`src/rtl/dmem_dump_pkg.sv`:
```
// Shared constants for the data-memory dump controller: state encoding,
// word geometry and the byte-to-word address alignment.
package dmem_dump_pkg;

    localparam int BYTES_PER_WORD = 4;
    localparam int ADDR_SHIFT     = 2;

    typedef logic [2:0] state_t;

    localparam state_t IDLE  = 3'd0;
    localparam state_t ARM   = 3'd1;
    localparam state_t FETCH = 3'd2;
    localparam state_t SEND  = 3'd3;
    localparam state_t CHK   = 3'd4;
    localparam state_t DONE  = 3'd5;

endpackage

```
`src/rtl/dmem_dump_ctrl_if.sv`:
```
// Byte stream from the dump controller toward the UART TX path (valid/ready).
interface dmem_dump_ctrl_if;
    import dmem_dump_pkg::*;

    logic [7:0] tx_data;
    logic       tx_valid;
    logic       tx_ready;

    modport master (output tx_data, output tx_valid, input tx_ready);
    modport slave  (input tx_data, input tx_valid, output tx_ready);

endinterface

```
`src/rtl/dmem_word_serializer.sv`:
```
// Splits one loaded RAM word into bytes, LSB first, over a valid/ready
// handshake; flags the acceptance of the final byte of the word.
module dmem_word_serializer
    import dmem_dump_pkg::*;
#(
    parameter int NB_WIDTH = 32,
    parameter int NB_DATA  = 8
) (
    input  logic                i_clk,
    input  logic                i_reset,
    input  logic                i_load,
    input  logic [NB_WIDTH-1:0] i_word,
    input  logic                i_tx_ready,
    output logic [NB_DATA-1:0]  o_tx_data,
    output logic                o_tx_valid,
    output logic                o_last_byte_accepted
);

    localparam logic [1:0] LAST_BYTE = 2'(BYTES_PER_WORD - 1);

    logic [NB_WIDTH-1:0] shift_q, shift_d;
    logic [1:0]          byte_cnt_q, byte_cnt_d;
    logic                valid_q, valid_d;
    logic                accept_s;

    // Shift register, byte counter and valid flag.
    always_ff @(posedge i_clk or posedge i_reset) begin
        if (i_reset) begin
            shift_q    <= '0;
            byte_cnt_q <= 2'd0;
            valid_q    <= 1'b0;
        end else begin
            shift_q    <= shift_d;
            byte_cnt_q <= byte_cnt_d;
            valid_q    <= valid_d;
        end
    end

    // Load a fresh word, or advance one byte per accepted transfer; data is held while stalled.
    always_comb begin
        accept_s   = valid_q & i_tx_ready;
        shift_d    = shift_q;
        byte_cnt_d = byte_cnt_q;
        valid_d    = valid_q;
        if (i_load) begin
            shift_d    = i_word;
            byte_cnt_d = 2'd0;
            valid_d    = 1'b1;
        end else if (accept_s) begin
            shift_d    = shift_q >> NB_DATA;
            byte_cnt_d = byte_cnt_q + 2'd1;
            valid_d    = (byte_cnt_q != LAST_BYTE);
        end else begin
            valid_d    = valid_q;
        end
    end

    assign o_tx_data            = shift_q[NB_DATA-1:0];
    assign o_tx_valid           = valid_q;
    assign o_last_byte_accepted = accept_s & (byte_cnt_q == LAST_BYTE);

endmodule

```
`src/rtl/dmem_dump_ctrl.sv`:
```
// Data-RAM ownership mux between pipeline and debug unit, plus a word-by-word
// memory dump over a byte stream. Define DMEM_DUMP_CHECKSUM_EN to append an XOR checksum byte.
module dmem_dump_ctrl
    import dmem_dump_pkg::*;
#(
    parameter int NB_WIDTH   = 32,
    parameter int NB_ADDR    = 9,
    parameter int NB_DATA    = 8,
    parameter int DUMP_WORDS = (2 ** NB_ADDR) / 4
) (
    input  logic                i_clk,
    input  logic                i_reset,
    input  logic                i_dump_start,
    input  logic                i_pipe_halted,
    input  logic                i_pipe_mem_read,
    input  logic                i_pipe_mem_write,
    input  logic [NB_ADDR-1:0]  i_pipe_addr,
    input  logic [NB_WIDTH-1:0] i_ram_data,
    output logic [NB_ADDR-1:0]  o_ram_addr,
    output logic                o_ram_we,
    output logic                o_dunit_sel,
    output logic                o_busy,
    output logic                o_done,
    output logic                o_conflict,
    dmem_dump_ctrl_if.master    tx
);

    localparam int                NB_IDX    = NB_ADDR - ADDR_SHIFT;
    localparam logic [NB_IDX-1:0] LAST_WORD = NB_IDX'(DUMP_WORDS - 1);

    state_t              state_q, state_d;
    logic [NB_IDX-1:0]   word_idx_q, word_idx_d;
    logic                sel_q, sel_d;
    logic                busy_q, busy_d;
    logic                done_q, done_d;
    logic                conflict_q, conflict_d;
    logic                start_acc_s;
    logic                load_s;
    logic                last_byte_s;
    logic [NB_DATA-1:0]  ser_data_s;
    logic                ser_valid_s;

    assign start_acc_s = (state_q == IDLE) & i_dump_start;
    assign load_s      = (state_q == FETCH);

    dmem_word_serializer #(
        .NB_WIDTH (NB_WIDTH),
        .NB_DATA  (NB_DATA)
    ) u_ser (
        .i_clk                (i_clk),
        .i_reset              (i_reset),
        .i_load               (load_s),
        .i_word               (i_ram_data),
        .i_tx_ready           (tx.tx_ready),
        .o_tx_data            (ser_data_s),
        .o_tx_valid           (ser_valid_s),
        .o_last_byte_accepted (last_byte_s)
    );

    // State, word index and registered status outputs.
    always_ff @(posedge i_clk or posedge i_reset) begin
        if (i_reset) begin
            state_q    <= IDLE;
            word_idx_q <= '0;
            sel_q      <= 1'b0;
            busy_q     <= 1'b0;
            done_q     <= 1'b0;
            conflict_q <= 1'b0;
        end else begin
            state_q    <= state_d;
            word_idx_q <= word_idx_d;
            sel_q      <= sel_d;
            busy_q     <= busy_d;
            done_q     <= done_d;
            conflict_q <= conflict_d;
        end
    end

    // Next-state logic; start requests outside IDLE (including the DONE cycle) are dropped.
    always_comb begin
        state_d    = state_q;
        word_idx_d = word_idx_q;
        case (state_q)
            IDLE: begin
                if (i_dump_start) state_d = ARM;
                else              state_d = IDLE;
            end
            ARM: begin
                if (i_pipe_halted) state_d = FETCH;
                else               state_d = ARM;
            end
            FETCH: state_d = SEND;
            SEND: begin
                if (last_byte_s) begin
                    if (word_idx_q == LAST_WORD) begin
`ifdef DMEM_DUMP_CHECKSUM_EN
                        state_d = CHK;
`else
                        state_d = DONE;
`endif
                    end else begin
                        word_idx_d = word_idx_q + 1'b1;
                        state_d    = FETCH;
                    end
                end else begin
                    state_d = SEND;
                end
            end
            CHK: begin
`ifdef DMEM_DUMP_CHECKSUM_EN
                if (tx.tx_ready) state_d = DONE;
                else             state_d = CHK;
`else
                state_d = IDLE;
`endif
            end
            DONE: begin
                word_idx_d = '0;
                state_d    = IDLE;
            end
            default: begin
                word_idx_d = '0;
                state_d    = IDLE;
            end
        endcase
    end

    // Output decode from the upcoming state so the status flops line up with it.
    always_comb begin
        sel_d      = (state_d == FETCH) || (state_d == SEND);
        busy_d     = (state_d != IDLE);
        done_d     = (state_d == DONE);
        conflict_d = conflict_q;
        if (start_acc_s) begin
            conflict_d = 1'b0;
        end else if ((i_pipe_mem_read | i_pipe_mem_write) & sel_q) begin
            conflict_d = 1'b1;
        end else begin
            conflict_d = conflict_q;
        end
    end

`ifdef DMEM_DUMP_CHECKSUM_EN
    logic [NB_DATA-1:0] csum_q, csum_d;

    // Running XOR of every data byte handed to the TX path.
    always_ff @(posedge i_clk or posedge i_reset) begin
        if (i_reset) csum_q <= '0;
        else         csum_q <= csum_d;
    end

    // Checksum restarts with each accepted dump request.
    always_comb begin
        csum_d = csum_q;
        if (start_acc_s) begin
            csum_d = '0;
        end else if (ser_valid_s & tx.tx_ready) begin
            csum_d = csum_q ^ ser_data_s;
        end else begin
            csum_d = csum_q;
        end
    end

    assign tx.tx_valid = ser_valid_s | (state_q == CHK);
    assign tx.tx_data  = (state_q == CHK) ? csum_q : ser_data_s;
`else
    assign tx.tx_valid = ser_valid_s;
    assign tx.tx_data  = ser_data_s;
`endif

    assign o_ram_addr  = sel_q ? {word_idx_q, 2'b00} : i_pipe_addr;
    assign o_ram_we    = i_pipe_mem_write & ~sel_q;
    assign o_dunit_sel = sel_q;
    assign o_busy      = busy_q;
    assign o_done      = done_q;
    assign o_conflict  = conflict_q;

endmodule

```
`src/flat_wrapper.sv`:
```
// flat-port wrapper written by rule: the top's interface ports become plain ports
module dmem_dump_ctrl_flat import dmem_dump_pkg::*;
#(
    parameter int NB_WIDTH   = 32,
    parameter int NB_ADDR    = 9,
    parameter int NB_DATA    = 8,
    parameter int DUMP_WORDS = (2 ** NB_ADDR) / 4
)
  (i_clk, i_reset, i_dump_start, i_pipe_halted, i_pipe_mem_read, i_pipe_mem_write, i_pipe_addr, i_ram_data, o_ram_addr, o_ram_we, o_dunit_sel, o_busy, o_done, o_conflict, tx_tx_data, tx_tx_valid, tx_tx_ready);
  dmem_dump_ctrl_if tx_i ();
  input  logic i_clk;
  input  logic i_reset;
  input  logic i_dump_start;
  input  logic i_pipe_halted;
  input  logic i_pipe_mem_read;
  input  logic i_pipe_mem_write;
  input  logic [NB_ADDR-1:0] i_pipe_addr;
  input  logic [NB_WIDTH-1:0] i_ram_data;
  output logic [NB_ADDR-1:0] o_ram_addr;
  output logic o_ram_we;
  output logic o_dunit_sel;
  output logic o_busy;
  output logic o_done;
  output logic o_conflict;
  output wire logic [$bits(tx_i.tx_data)-1:0] tx_tx_data;
  output wire logic [$bits(tx_i.tx_valid)-1:0] tx_tx_valid;
  input wire logic [$bits(tx_i.tx_ready)-1:0] tx_tx_ready;
  assign tx_tx_data = tx_i.tx_data;
  assign tx_tx_valid = tx_i.tx_valid;
  assign tx_i.tx_ready = tx_tx_ready;
  dmem_dump_ctrl #(.NB_WIDTH(NB_WIDTH), .NB_ADDR(NB_ADDR), .NB_DATA(NB_DATA), .DUMP_WORDS(DUMP_WORDS)) u_core (.i_clk(i_clk), .i_reset(i_reset), .i_dump_start(i_dump_start), .i_pipe_halted(i_pipe_halted), .i_pipe_mem_read(i_pipe_mem_read), .i_pipe_mem_write(i_pipe_mem_write), .i_pipe_addr(i_pipe_addr), .i_ram_data(i_ram_data), .o_ram_addr(o_ram_addr), .o_ram_we(o_ram_we), .o_dunit_sel(o_dunit_sel), .o_busy(o_busy), .o_done(o_done), .o_conflict(o_conflict), .tx(tx_i));
endmodule
```
`config.mk`:
```
export PLATFORM = ihp-sg13g2
export DESIGN_NAME = dmem_dump_ctrl_flat
export DESIGN_NICKNAME = d
export VERILOG_FILES = /design/src/rtl/dmem_dump_pkg.sv /design/src/rtl/dmem_dump_ctrl_if.sv /design/src/rtl/dmem_word_serializer.sv /design/src/rtl/dmem_dump_ctrl.sv /design/src/flat_wrapper.sv
export SDC_FILE = /design/constraint.sdc
export NUM_CORES = 1
export LEC_CHECK = 0
export ABC_CLOCK_PERIOD_IN_PS = 1500
export BUFFER_PORTS_ARGS = -buffer_cell sg13g2_buf_2
export CORE_ASPECT_RATIO = 1.25
export CORE_MARGIN = 25
export CORE_UTILIZATION = 53
export DETAILED_ROUTE_END_ITERATION = 8
export PLACE_DENSITY = 0.93
export SLEW_MARGIN = 25
export SYNTH_ARGS = -nofsm -noshare
export SYNTH_HDL_FRONTEND = slang
export SYNTH_HIERARCHICAL = 1
export SYNTH_SLANG_ARGS = --single-unit
```
`constraint.sdc`:
```
create_clock -name i_clk -period 1.5 [get_ports i_clk]
set_input_delay 0.075 -clock i_clk [delete_from_list [all_inputs] [get_ports i_clk]]
set_output_delay 0.075 -clock i_clk [all_outputs]
set_load 0.05 [all_outputs]
```
==> results of run 1 <==
[report_power, final]
group / switching (mW) / total (mW) / internal, mW
sequential: 0.202 / 2.59 / 2.38
clock: 0.254 / 0.476 / 0.222
combinational: 0.757 / 1.56 / 0.799
[layer usage]
metal,share of wire [%],track usage (%),wire [µm],vias up
Metal2,52,14.5,4310,805
Metal5,0,0,0,-
Metal4,3.1,0.0681,260,0
Metal3,45,8.92,3720,52
Metal1,-,-,-,962
[sequential cells by signal (all words and copies together), names as in the netlist]
signal and flops:
u_core/u_ser/shift_q 32, u_core/word_idx_q 7, u_core/state_q 2, u_core/u_ser/byte_cnt_q 2, u_core/o_busy 1, u_core/o_conflict 1, u_core/o_done 1, u_core/u_ser/o_tx_valid 1
[worst max-delay path: stages, from the launching register on]
cell and delay (ns):
dfrbpq_1 0.24, and3_1 0.14, nand4_1 0.32, and4_1 0.21
a221oi_1 0.13
[per-stage QoR]
| stage | power [mW] | util [%] | instances | hold WS (ns) | instance area [µm²] |
|---|---|---|---|---|---|
| final | 4.62 | 65.4 | 306 | 0.0120 | 5180 |
| after global routing | 4.85 | 65.4 | 306 | 0.00544 | 5180 |
| after CTS | 4.65 | 65.0 | 304 | 0.000220 | 5150 |
| after detailed placement | 4.16 | 62.8 | 292 | 0.239 | 4980 |
| after global placement | 4.09 | 62.8 | 292 | 0.237 | 4980 |
| after floorplan | 3.84 | - | 216 | 0.171 | 4360 |
[cells by family after synthesis]
group,after synthesis,synth area share [%]
buf+inv,28,5.70
mux,56,23.3
compound gates,26,6.03
flops,47,52.8
xor+xnor,2,0.666
simple gates,57,11.4
[timing repair]
item / 4_1_cts / 5_1_grt
endpoints found under the hold margin: 2 / 2
hold buffers: 2 / 2
resized for setup: 0 / 0
[area by class of cell]
type	instances	area, µm²	share of cell area, %
flip-flops and latches	47	2300	44.4
multi-input cells	141	1810	34.9
repair buffers	100	891	17.2
clock buffers	9	131	2.52
inverters	8	43.5	0.840
clock inverters	1	5.44	0.105
[worst min-delay path by stage]
stage / from / to / slack (ns) / cells after the start
floorplan: i_ram_data[27] / u_core/u_ser/shift_q[27] / 0.17 / 2
global placement: i_ram_data[27] / u_core/u_ser/shift_q[27] / 0.24 / 3
detailed placement: i_ram_data[27] / u_core/u_ser/shift_q[27] / 0.24 / 3
CTS: i_ram_data[31] / u_core/u_ser/shift_q[31] / 0.0002 / 3
global route: i_ram_data[25] / u_core/u_ser/shift_q[25] / 0.005 / 3
finish: i_ram_data[24] / u_core/u_ser/shift_q[24] / 0.01 / 3
[layout by cell type, fill, tap and decap left out, drive strengths merged, types with 3 or more instances in the layout]
master / count
buf: 105
mux2: 56
dfrbpq: 47
nand2: 22
o21ai: 13
inv: 9
nor2: 8
a21oi: 6
nor2b: 5
nand3: 5
and2: 5
dlygate4sd3: 4
a21o: 4
and4: 3
nor3: 3
==> qor.yml, run 1 <==
floorplan:
  io-pin-count: 71
  rows: 26
  core_area_um2: 7930
  fp.dieH_um: 151
  num_tap_cells: 0
  dieArea_um2: 19900
  die_w_um: 131
  start_util_pct: 55.0
synth:
  synth_cells: 216
  synth_common_cells: "mux2_1, dfrbpq_1, nand2_1, o21ai_1, buf_1"
  synthDominantCellAreaShare_pct: 52.8
  syn-num-nets: 264
  yosysTopAreaCell: "dfrbpq_1"
  synth_warnings: 5
  syn_area_um2: 4360
  synth_flop_cell: "dfrbpq_1"
  yosysUniqueCellTypes: 27
  synth.area.top_cells: "dfrbpq_1, mux2_1, nand2_1"
  ys_ff_latch: 47
  syn_avg_cell_area_um2: 20.2
  yosysSeqAreaShare_pct: 52.8
  synth.most_common_cell: "mux2_1"
cts:
  numCtsBuffers: 9
  cts_max_level: 3
  cts_setup_buffers: 0
  path_clk_slew_ns: 0.04
  clk_latency_ns: 0.23
  numClockSinks: 47
  cts_tree: "built"
  clock-root-buffer: "buf_4"
  cts_buffer_depth: 2
critical_path:
  worstPathMaxFanout: 7
  r2r_slack_ns: 0.31
  worstSetupPathType: "register to register"
  reg2regPathDepth: 4
  cp-endpoint: "u_core/word_idx_q[4]"
  crit_start: "u_core/word_idx_q[4]"
  r2r_start: "u_core/word_idx_q[4]"
  worstPathArrival_ns: 1.27
  cp.required_ns: 1.58
  reg2reg_to: "u_core/word_idx_q[4]"
  cp-start-kind: "register"
  end_kind: "register"
sta:
  fin_worst_skew_ns: 0.00366
  finalMaxSlewViolations: 0
  fmax_ghz: 0.843
  period_minus_slack_ns: 1.19
  rsz0062_at_grt: "false"
  finalSetupTns_ns: 0
  finalCritPeriodShare_pct: 79.1
  slew-limit-headroom_pct: 85.9
  drv_fanout: 0
  worstMarginPinSlew_ns: 0.354
  hold_viol_final: 0
  worst_slack_ns: 0.314
  finalSetupViolations: 0
grt:
  grt_max_degree: 9
  antenna_found_initial: 0
  grt.total_usage_pct: 5.72
  grt_pass1_vias: 1889
  grt_pass1_wl_um: 12500
  grt-ovfl-total: 0
finish:
  insertedDiodeCount: 0
  area_delta_synth_final_pct: 18.9
  drive_gt1_share_pct: 27.1
  fillerInstances: 384
  fin_nets: 355
power:
  powerDensity_nw_per_um2: 891
  vdd_drop_max_mv: 5.09
  power.leakage_nw: 205
placed_design:
  gp_congestion: 0.544
  port_buffers: 70
  hpwl_um: 6870
  preCtsSetupSlack_ns: 0.343
hold_path:
  hold_class: "primary input to register"
job:
  drv_cap: 0
drt:
  drc: 0
  drt-total-wl_um: 8290
  routed_via_density: 5.94
  vias: 1819
  ant_nets: 0
  drt_iter0_drc: 106
  avgRoutedWirePerCell_um: 27.1
  dr.pass1.iters: 4
outcome:
  status: "complete, no violations"
No activity file was read; power rests on OpenSTA's default activity.
==> run 2, diff against run 1 <==
--- a/config.mk
+++ b/config.mk
@@ -5,7 +5,7 @@
 export SDC_FILE = /design/constraint.sdc
 export NUM_CORES = 1
 export LEC_CHECK = 0
-export ABC_CLOCK_PERIOD_IN_PS = 1500
+export ABC_CLOCK_PERIOD_IN_PS = 1210
 export BUFFER_PORTS_ARGS = -buffer_cell sg13g2_buf_2
 export CORE_ASPECT_RATIO = 1.25
 export CORE_MARGIN = 25
==> constraint.sdc (replaced) <==
create_clock -name i_clk -period 1.21 [get_ports i_clk]
set_input_delay 0.0605 -clock i_clk [delete_from_list [all_inputs] [get_ports i_clk]]
set_output_delay 0.0605 -clock i_clk [all_outputs]
set_load 0.05 [all_outputs]
==> run 2 against run 1 <==
Net effect:
- global-route usage up 0.32 points
- utilization up 2.7 points
- highest routed layer unchanged
- cell count up 5.2%
- maximum frequency up 5.7%
- largest power group unchanged
- worst hold slack better by 0.0085 ns
- setup slack worse by 0.23 ns
- critical endpoint unchanged
- critical path depth up 2
- first-iteration DRC count down 4.7%
- largest cell class unchanged
- flip-flop and latch count unchanged
- die area unchanged
==> qor.yml, run 2 (synthesis gave the netlist of run 1 again) <==
outcome:
  status: "complete, no violations"
sta:
  drv_fanout: 0  # unchanged
  finalSetupViolations: 0  # unchanged
  period_minus_slack_ns: 1.12  # -0.0639 ns
  fin_worst_skew_ns: 0.00718  # +0.00352 ns
  hold_viol_final: 0  # unchanged
  rsz0062_at_grt: "true"
  finalCritPeriodShare_pct: 92.7  # +14 points
  worstMarginPinSlew_ns: 0.232  # -0.122 ns
  slew-limit-headroom_pct: 90.8  # +4.9 points
  fmax_ghz: 0.891  # +5.7%
  finalMaxSlewViolations: 0  # unchanged
  worst_slack_ns: 0.0878  # -0.226 ns
floorplan:
  core_area_um2: 7930  # unchanged
  io-pin-count: 71  # unchanged
  num_tap_cells: 0  # unchanged
  fp.dieH_um: 151  # unchanged
  die_w_um: 131  # unchanged
  rows: 26  # unchanged
  dieArea_um2: 19900  # unchanged
  start_util_pct: 55.0  # unchanged
finish:
  top_regs: "u_core/u_ser/shift_q x32, u_core/word_idx_q x7"
  layout_commonest_cell: "buf_2"
  drive_gt1_share_pct: 28.6  # +1.4 points
  regMostFlops: "u_core/u_ser/shift_q"
  final_cell_mix: "buf_2, mux2_1, dfrbpq_1"
  fin_nets: 366  # +3.1%
  final_area_um2: 5400  # +4.2%
  area_delta_synth_final_pct: 23.8
  insertedDiodeCount: 0  # unchanged
  fillerInstances: 364  # -5.2%
  largest_reg_flops: 32  # unchanged
drt:
  dr.pass1.iters: 4  # unchanged
  drt_iter0_drc: 101  # -4.7%
  ant_nets: 0  # unchanged
  routed_via_density: 5.75  # -3.3%
  drt-total-wl_um: 8770  # +5.8%
  vias: 1850  # +1.7%
  avgRoutedWirePerCell_um: 27.2  # +0.53%
  drc: 0  # unchanged
grt:
  grt_max_degree: 9  # unchanged
  grt-ovfl-total: 0  # unchanged
  grt_pass1_wl_um: 13200  # +5.8%
  grt.total_usage_pct: 6.04  # +0.32 points
  grt_pass1_vias: 1918  # +1.5%
  antenna_found_initial: 0  # unchanged
critical_path:
  worstPathArrival_ns: 1.22  # -0.05 ns
  worstSetupPathType: "register to register"
  cp-start-kind: "register"
  cp.required_ns: 1.31  # -0.27 ns
  worstPathMaxFanout: 4  # -3
  end_kind: "register"
power:
  internal_power_mw: 4.30  # +26%
  power.leakage_nw: 198  # -3.5%
  p_sw_mw: 1.56  # +29%
  vdd_drop_max_mv: 15.0  # +190%
  swShare_pct: 26.7  # +0.41 points
  pwr-share-seq_pct: 54.7  # -1.3 points
  p_clk_share_pct: 11.2  # +0.9 points
  combinationalPowerShare_pct: 34.1  # +0.4 points
  powerDensity_nw_per_um2: 1090  # +22%
cts:
  cts_buffer_depth: 2  # unchanged
  clk_latency_ns: 0.23  # about the same
  clock-root-buffer: "buf_4"
  numClockSinks: 47  # unchanged
  path_clk_slew_ns: 0.05  # about the same
  cts_setup_buffers: 0  # unchanged
  cts_tree: "built"
  cts_max_level: 3  # unchanged
  numCtsBuffers: 9  # unchanged
hold_path:
  hold_class: "primary input to register"
job:
  drv_cap: 0  # unchanged
placed_design:
  preCtsSetupSlack_ns: 0.0794  # -0.263 ns
  place_area_um2: 5010  # +0.51%
  hpwl_um: 7110  # +3.5%
  gp_congestion: 0.535  # -1.7%
  port_buffers: 70  # unchanged
## run 2: area by class of cell
| cell class | instances | area (µm²) | share of cell area, % |
|---|---|---|---|
| sequential | 47 | 2310 | 42.7 |
| multi-input combinational | 141 | 1810 | 33.6 |
| timing repair buffer | 111 | 1060 | 19.7 |
| clock buffer | 14 | 167 | 3.09 |
| inverter | 8 | 43.5 | 0.807 |
| clock inverter | 1 | 5.44 | 0.101 |
## run 2: path summary, 6_finish.rpt
kind / slack [ns] / depth (start not counted) / to / from
setup / recovery: 0.09 / 6 / u_core/word_idx_q[4] / u_core/u_ser/byte_cnt_q[1]
hold / removal: 0.02 / 2 / u_core/u_ser/shift_q[0] / i_ram_data[0]
setup reg to reg: 0.09 / 6 / u_core/word_idx_q[4] / u_core/u_ser/byte_cnt_q[1]
hold reg to reg: 0.30 / 2 / u_core/u_ser/shift_q[28] / u_core/u_ser/shift_q[28]
max in group asynchronous: 0.64 / 4 / u_core/u_ser/shift_q[6] / i_reset
min in group asynchronous: 0.12 / 2 / u_core/word_idx_q[6] / i_reset
## run 2: repair_timing
item | CTS | global route
resized for setup | 1 | 2
setup endpoints to repair | 6 | 8
hold endpoints to repair | 6 | 7
hold buffers | 6 | 7
## run 2: power by group through the flow
stage / Sequential, mW / Combinational, mW / Clock, mW
2_1_floorplan: 3.16 / 1.61 / 0
3_3_place_gp: 3.21 / 1.89 / 0
3_5_place_dp: 3.24 / 1.96 / 0
4_1_cts: 3.21 / 1.99 / 0.670
5_1_grt: 3.25 / 2.15 / 0.739
6_report: 3.21 / 2.00 / 0.658
## run 2: layer usage
| layer | wire, µm | up-vias | global-route usage (%) |
|---|---|---|---|
| Metal1 | - | 988 | - |
| Metal2 | 4690 | 812 | 15.6 |
| Metal3 | 3710 | 50 | 8.89 |
| Metal4 | 365 | 0 | 0.431 |
| Metal5 | 0 | - | 0 |
## run 2: metrics by stage
| step | power, mW | instances | util, % | setup TNS (ns) | hold WS, ns |
|---|---|---|---|---|---|
| after detailed placement | 5.20 | 294 | 63.2 | 0 | 0.227 |
| after global routing | 6.14 | 322 | 68.1 | -0.0135 | 0.000140 |
| after CTS | 5.87 | 315 | 66.6 | 0 | 0.00223 |
| after global placement | 5.10 | 294 | 63.2 | 0 | 0.227 |
| after floorplan | 4.77 | 216 | - | -0.598 | 0.156 |
| final | 5.86 | 322 | 68.1 | 0 | 0.0206 |
## run 2: worst max-delay path, stage by stage (launching register included)
cell and delay, ns:
dfrbpq_1 0.20, nand3_1 0.12, nor2_2 0.09, and4_1 0.17
and2_1 0.15, and4_1 0.19, a221oi_1 0.07
==> run 3, diff against run 2 <==
--- a/config.mk
+++ b/config.mk
@@ -5,13 +5,14 @@
 export SDC_FILE = /design/constraint.sdc
 export NUM_CORES = 1
 export LEC_CHECK = 0
-export ABC_CLOCK_PERIOD_IN_PS = 1210
+export ABC_CLOCK_PERIOD_IN_PS = 1300
 export BUFFER_PORTS_ARGS = -buffer_cell sg13g2_buf_2
 export CORE_ASPECT_RATIO = 1.25
 export CORE_MARGIN = 25
-export CORE_UTILIZATION = 53
+export CORE_UTILIZATION = 57
+export CTS_CLUSTER_DIAMETER = 40
 export DETAILED_ROUTE_END_ITERATION = 8
-export PLACE_DENSITY = 0.93
+export PLACE_DENSITY = 0.95
 export SLEW_MARGIN = 25
 export SYNTH_ARGS = -nofsm -noshare
 export SYNTH_HDL_FRONTEND = slang
==> constraint.sdc (replaced) <==
create_clock -name i_clk -period 1.3 [get_ports i_clk]
set_input_delay 0.065 -clock i_clk [delete_from_list [all_inputs] [get_ports i_clk]]
set_output_delay 0.065 -clock i_clk [all_outputs]
set_load 0.05 [all_outputs]
==> run 3 against run 2 <==
Net effect:
- utilization increased by 4.6 points
- largest cell class unchanged
- final area down 0.97%
- highest routed layer is now Metal5
- non-clock buffer count is 3 lower
- critical path type is now register to primary output
- wire length down 5.7%
- setup slack improved by 0.026 ns
- die area down 4.6%
- via count shrank 1.4%
==> qor.yml, run 3 (synthesis gave the netlist of run 1 again) <==
cts:
  clk_latency_ns: 0.23  # about the same
  numCtsBuffers: 9  # unchanged
  cts_max_level: 3  # unchanged
  cts_buffer_depth: 2  # unchanged
  cts_tree: "built"
  numClockSinks: 47  # unchanged
  clock-root-buffer: "buf_4"
  path_clk_slew_ns: 0.05  # about the same
floorplan:
  num_tap_cells: 0  # unchanged
  fp.dieH_um: 148  # -2.4%
  die_w_um: 128  # -2.2%
  io-pin-count: 71  # unchanged
  core_area_um2: 7350  # -7.3%
  start_util_pct: 59.3  # +4.3 points
  dieArea_um2: 18900  # -4.6%
  rows: 25  # -3.8%
grt:
  grt_pass1_wl_um: 12300  # -7.2%
  antenna_found_initial: 0  # unchanged
  grt_max_degree: 9  # unchanged
  grt.total_usage_pct: 6.06  # +0.019 points
  grt_pass1_vias: 1881  # -1.9%
  grt-ovfl-total: 0  # unchanged
sta:
  worst_slack_ns: 0.114  # +0.0260 ns
  finalMaxSlewViolations: 0  # unchanged
  hold_viol_final: 0  # unchanged
  fin_worst_skew_ns: 0.00388  # -0.00330 ns
  fmax_ghz: 0.843
  finalSetupViolations: 0  # unchanged
  finalSetupTns_ns: 0  # unchanged
  worstMarginPinSlew_ns: 0.329  # +0.0975 ns
  slew-limit-headroom_pct: 86.9  # -3.9 points
  rsz0062_at_grt: "false"
  period_minus_slack_ns: 1.19
  drv_fanout: 0  # unchanged
  finalCritPeriodShare_pct: 91.2
hold_path:
  min_from: "i_ram_data[2]"
  hold_class: "primary input to register"
  hold_end: "u_core/u_ser/shift_q[2]"
  hold_path_depth: 2  # unchanged
critical_path:
  worstSetupPathType: "register to primary output"
  cp-start-kind: "register"
  reg2reg_to: "u_core/word_idx_q[4]"
  worstPathArrival_ns: 1.12  # -0.10 ns
  worstPathMaxFanout: 8  # +4
  reg2regPathDepth: 6  # unchanged
  end_kind: "primary output"
  r2r_slack_ns: 0.16  # +0.07 ns
  cp.required_ns: 1.24  # -0.07 ns
  r2r_start: "u_core/u_ser/byte_cnt_q[0]"
placed_design:
  port_buffers: 70  # unchanged
  gp_congestion: 0.538  # +0.65%
  hpwl_um: 6640  # -6.7%
  preCtsSetupSlack_ns: 0.177  # +0.0972 ns
power:
  finalPower_mw: 5.42  # -7.6%
  powerDensity_nw_per_um2: 1010  # -6.7%
  vdd_drop_max_mv: 4.11  # -73%
  power.leakage_nw: 168  # -15%
finish:
  area_delta_synth_final_pct: 22.6
  fin_nets: 363  # -0.82%
  largest_reg_flops: 32  # unchanged
  final_cell_mix: "buf_2, mux2_1, dfrbpq_1"
  regMostFlops: "u_core/u_ser/shift_q"
  insertedDiodeCount: 0  # unchanged
  top_regs: "u_core/u_ser/shift_q x32, u_core/word_idx_q x7"
  layout_commonest_cell: "buf_2"
  fillerInstances: 305  # -16%
  drive_gt1_share_pct: 27.2  # -1.4 points
drt:
  avgRoutedWirePerCell_um: 25.8  # -5.1%
  drc: 0  # unchanged
  wl_metal3_um: 3490  # -5.9%
  drt_iter0_drc: 131  # +30%
  wl_metal4_um: 251  # -31%
  vias: 1824  # -1.4%
  wl_metal2_um: 4500  # -4.1%
  routed_via_density: 5.70  # -0.79%
  dr.pass1.iters: 4  # unchanged
  drt-total-wl_um: 8270  # -5.7%
  ant_nets: 0  # unchanged
outcome:
  status: "complete, no violations"
job:
  drv_cap: 0  # unchanged
[run 3: worst max path at each step]
stage	startpoint	end	slack [ns]	cells past startpoint
global route	u_core/state_q[1]	o_ram_addr[4]	0.02	4
CTS	u_core/state_q[1]	o_ram_addr[7]	0.05	4
floorplan	u_core/state_q[1]	u_core/u_ser/shift_q[0]	0.04	7
global placement	u_core/word_idx_q[5]	u_core/word_idx_q[4]	0.23	4
finish	u_core/state_q[1]	o_ram_addr[5]	0.11	4
detailed placement	u_core/u_ser/byte_cnt_q[0]	u_core/word_idx_q[4]	0.18	6
[run 3: metrics by stage]
stage          instances  hold slack [ns]  util (%)  cell area [µm²]
5_1_grt              320         0.000914      72.7             5350
3_5_place_dp         294            0.233      68.0             5000
4_1_cts              318           0.0111      72.3             5310
6_report             320           0.0242      72.7             5350
2_1_floorplan        216            0.161         -             4370
3_3_place_gp         294            0.231      68.0             5000
[run 3: repair_timing]
| action | in CTS | in global routing |
|---|---|---|
| setup buffers | 0 | 0 |
| gates resized for setup | 0 | 1 |
| hold endpoints to repair | 8 | 2 |
| hold buffers | 8 | 2 |
| endpoints found under the setup margin | 0 | 5 |
[run 3: final cells by class]
cell class | count | area [µm²] | share of cell area, %
clock inverters | 1 | 5.44 | 0.102
flip-flops and latches | 47 | 2300 | 43.1
clock buffers | 15 | 174 | 3.26
multi-input cells | 141 | 1810 | 33.8
inverters | 8 | 43.5 | 0.815
repair buffers | 108 | 1010 | 18.9
[run 3: critical path: stages (launching register included)]
cell and delay (ns):
dfrbpq_2 0.21, buf_1 0.16, buf_1 0.19, mux2_1 0.20, buf_2 0.14
[run 3: per-layer routing]
layer	global-route usage [%]	share of wire [%]
Metal4	0	3.0
Metal5	0	0.30
Metal3	9.09	42
Metal2	15.8	54
[run 3: where the power goes]
part / switching [mW] / internal (mW)
Combinational: 0.875 / 0.942
Sequential: 0.228 / 2.75
Clock: 0.314 / 0.308
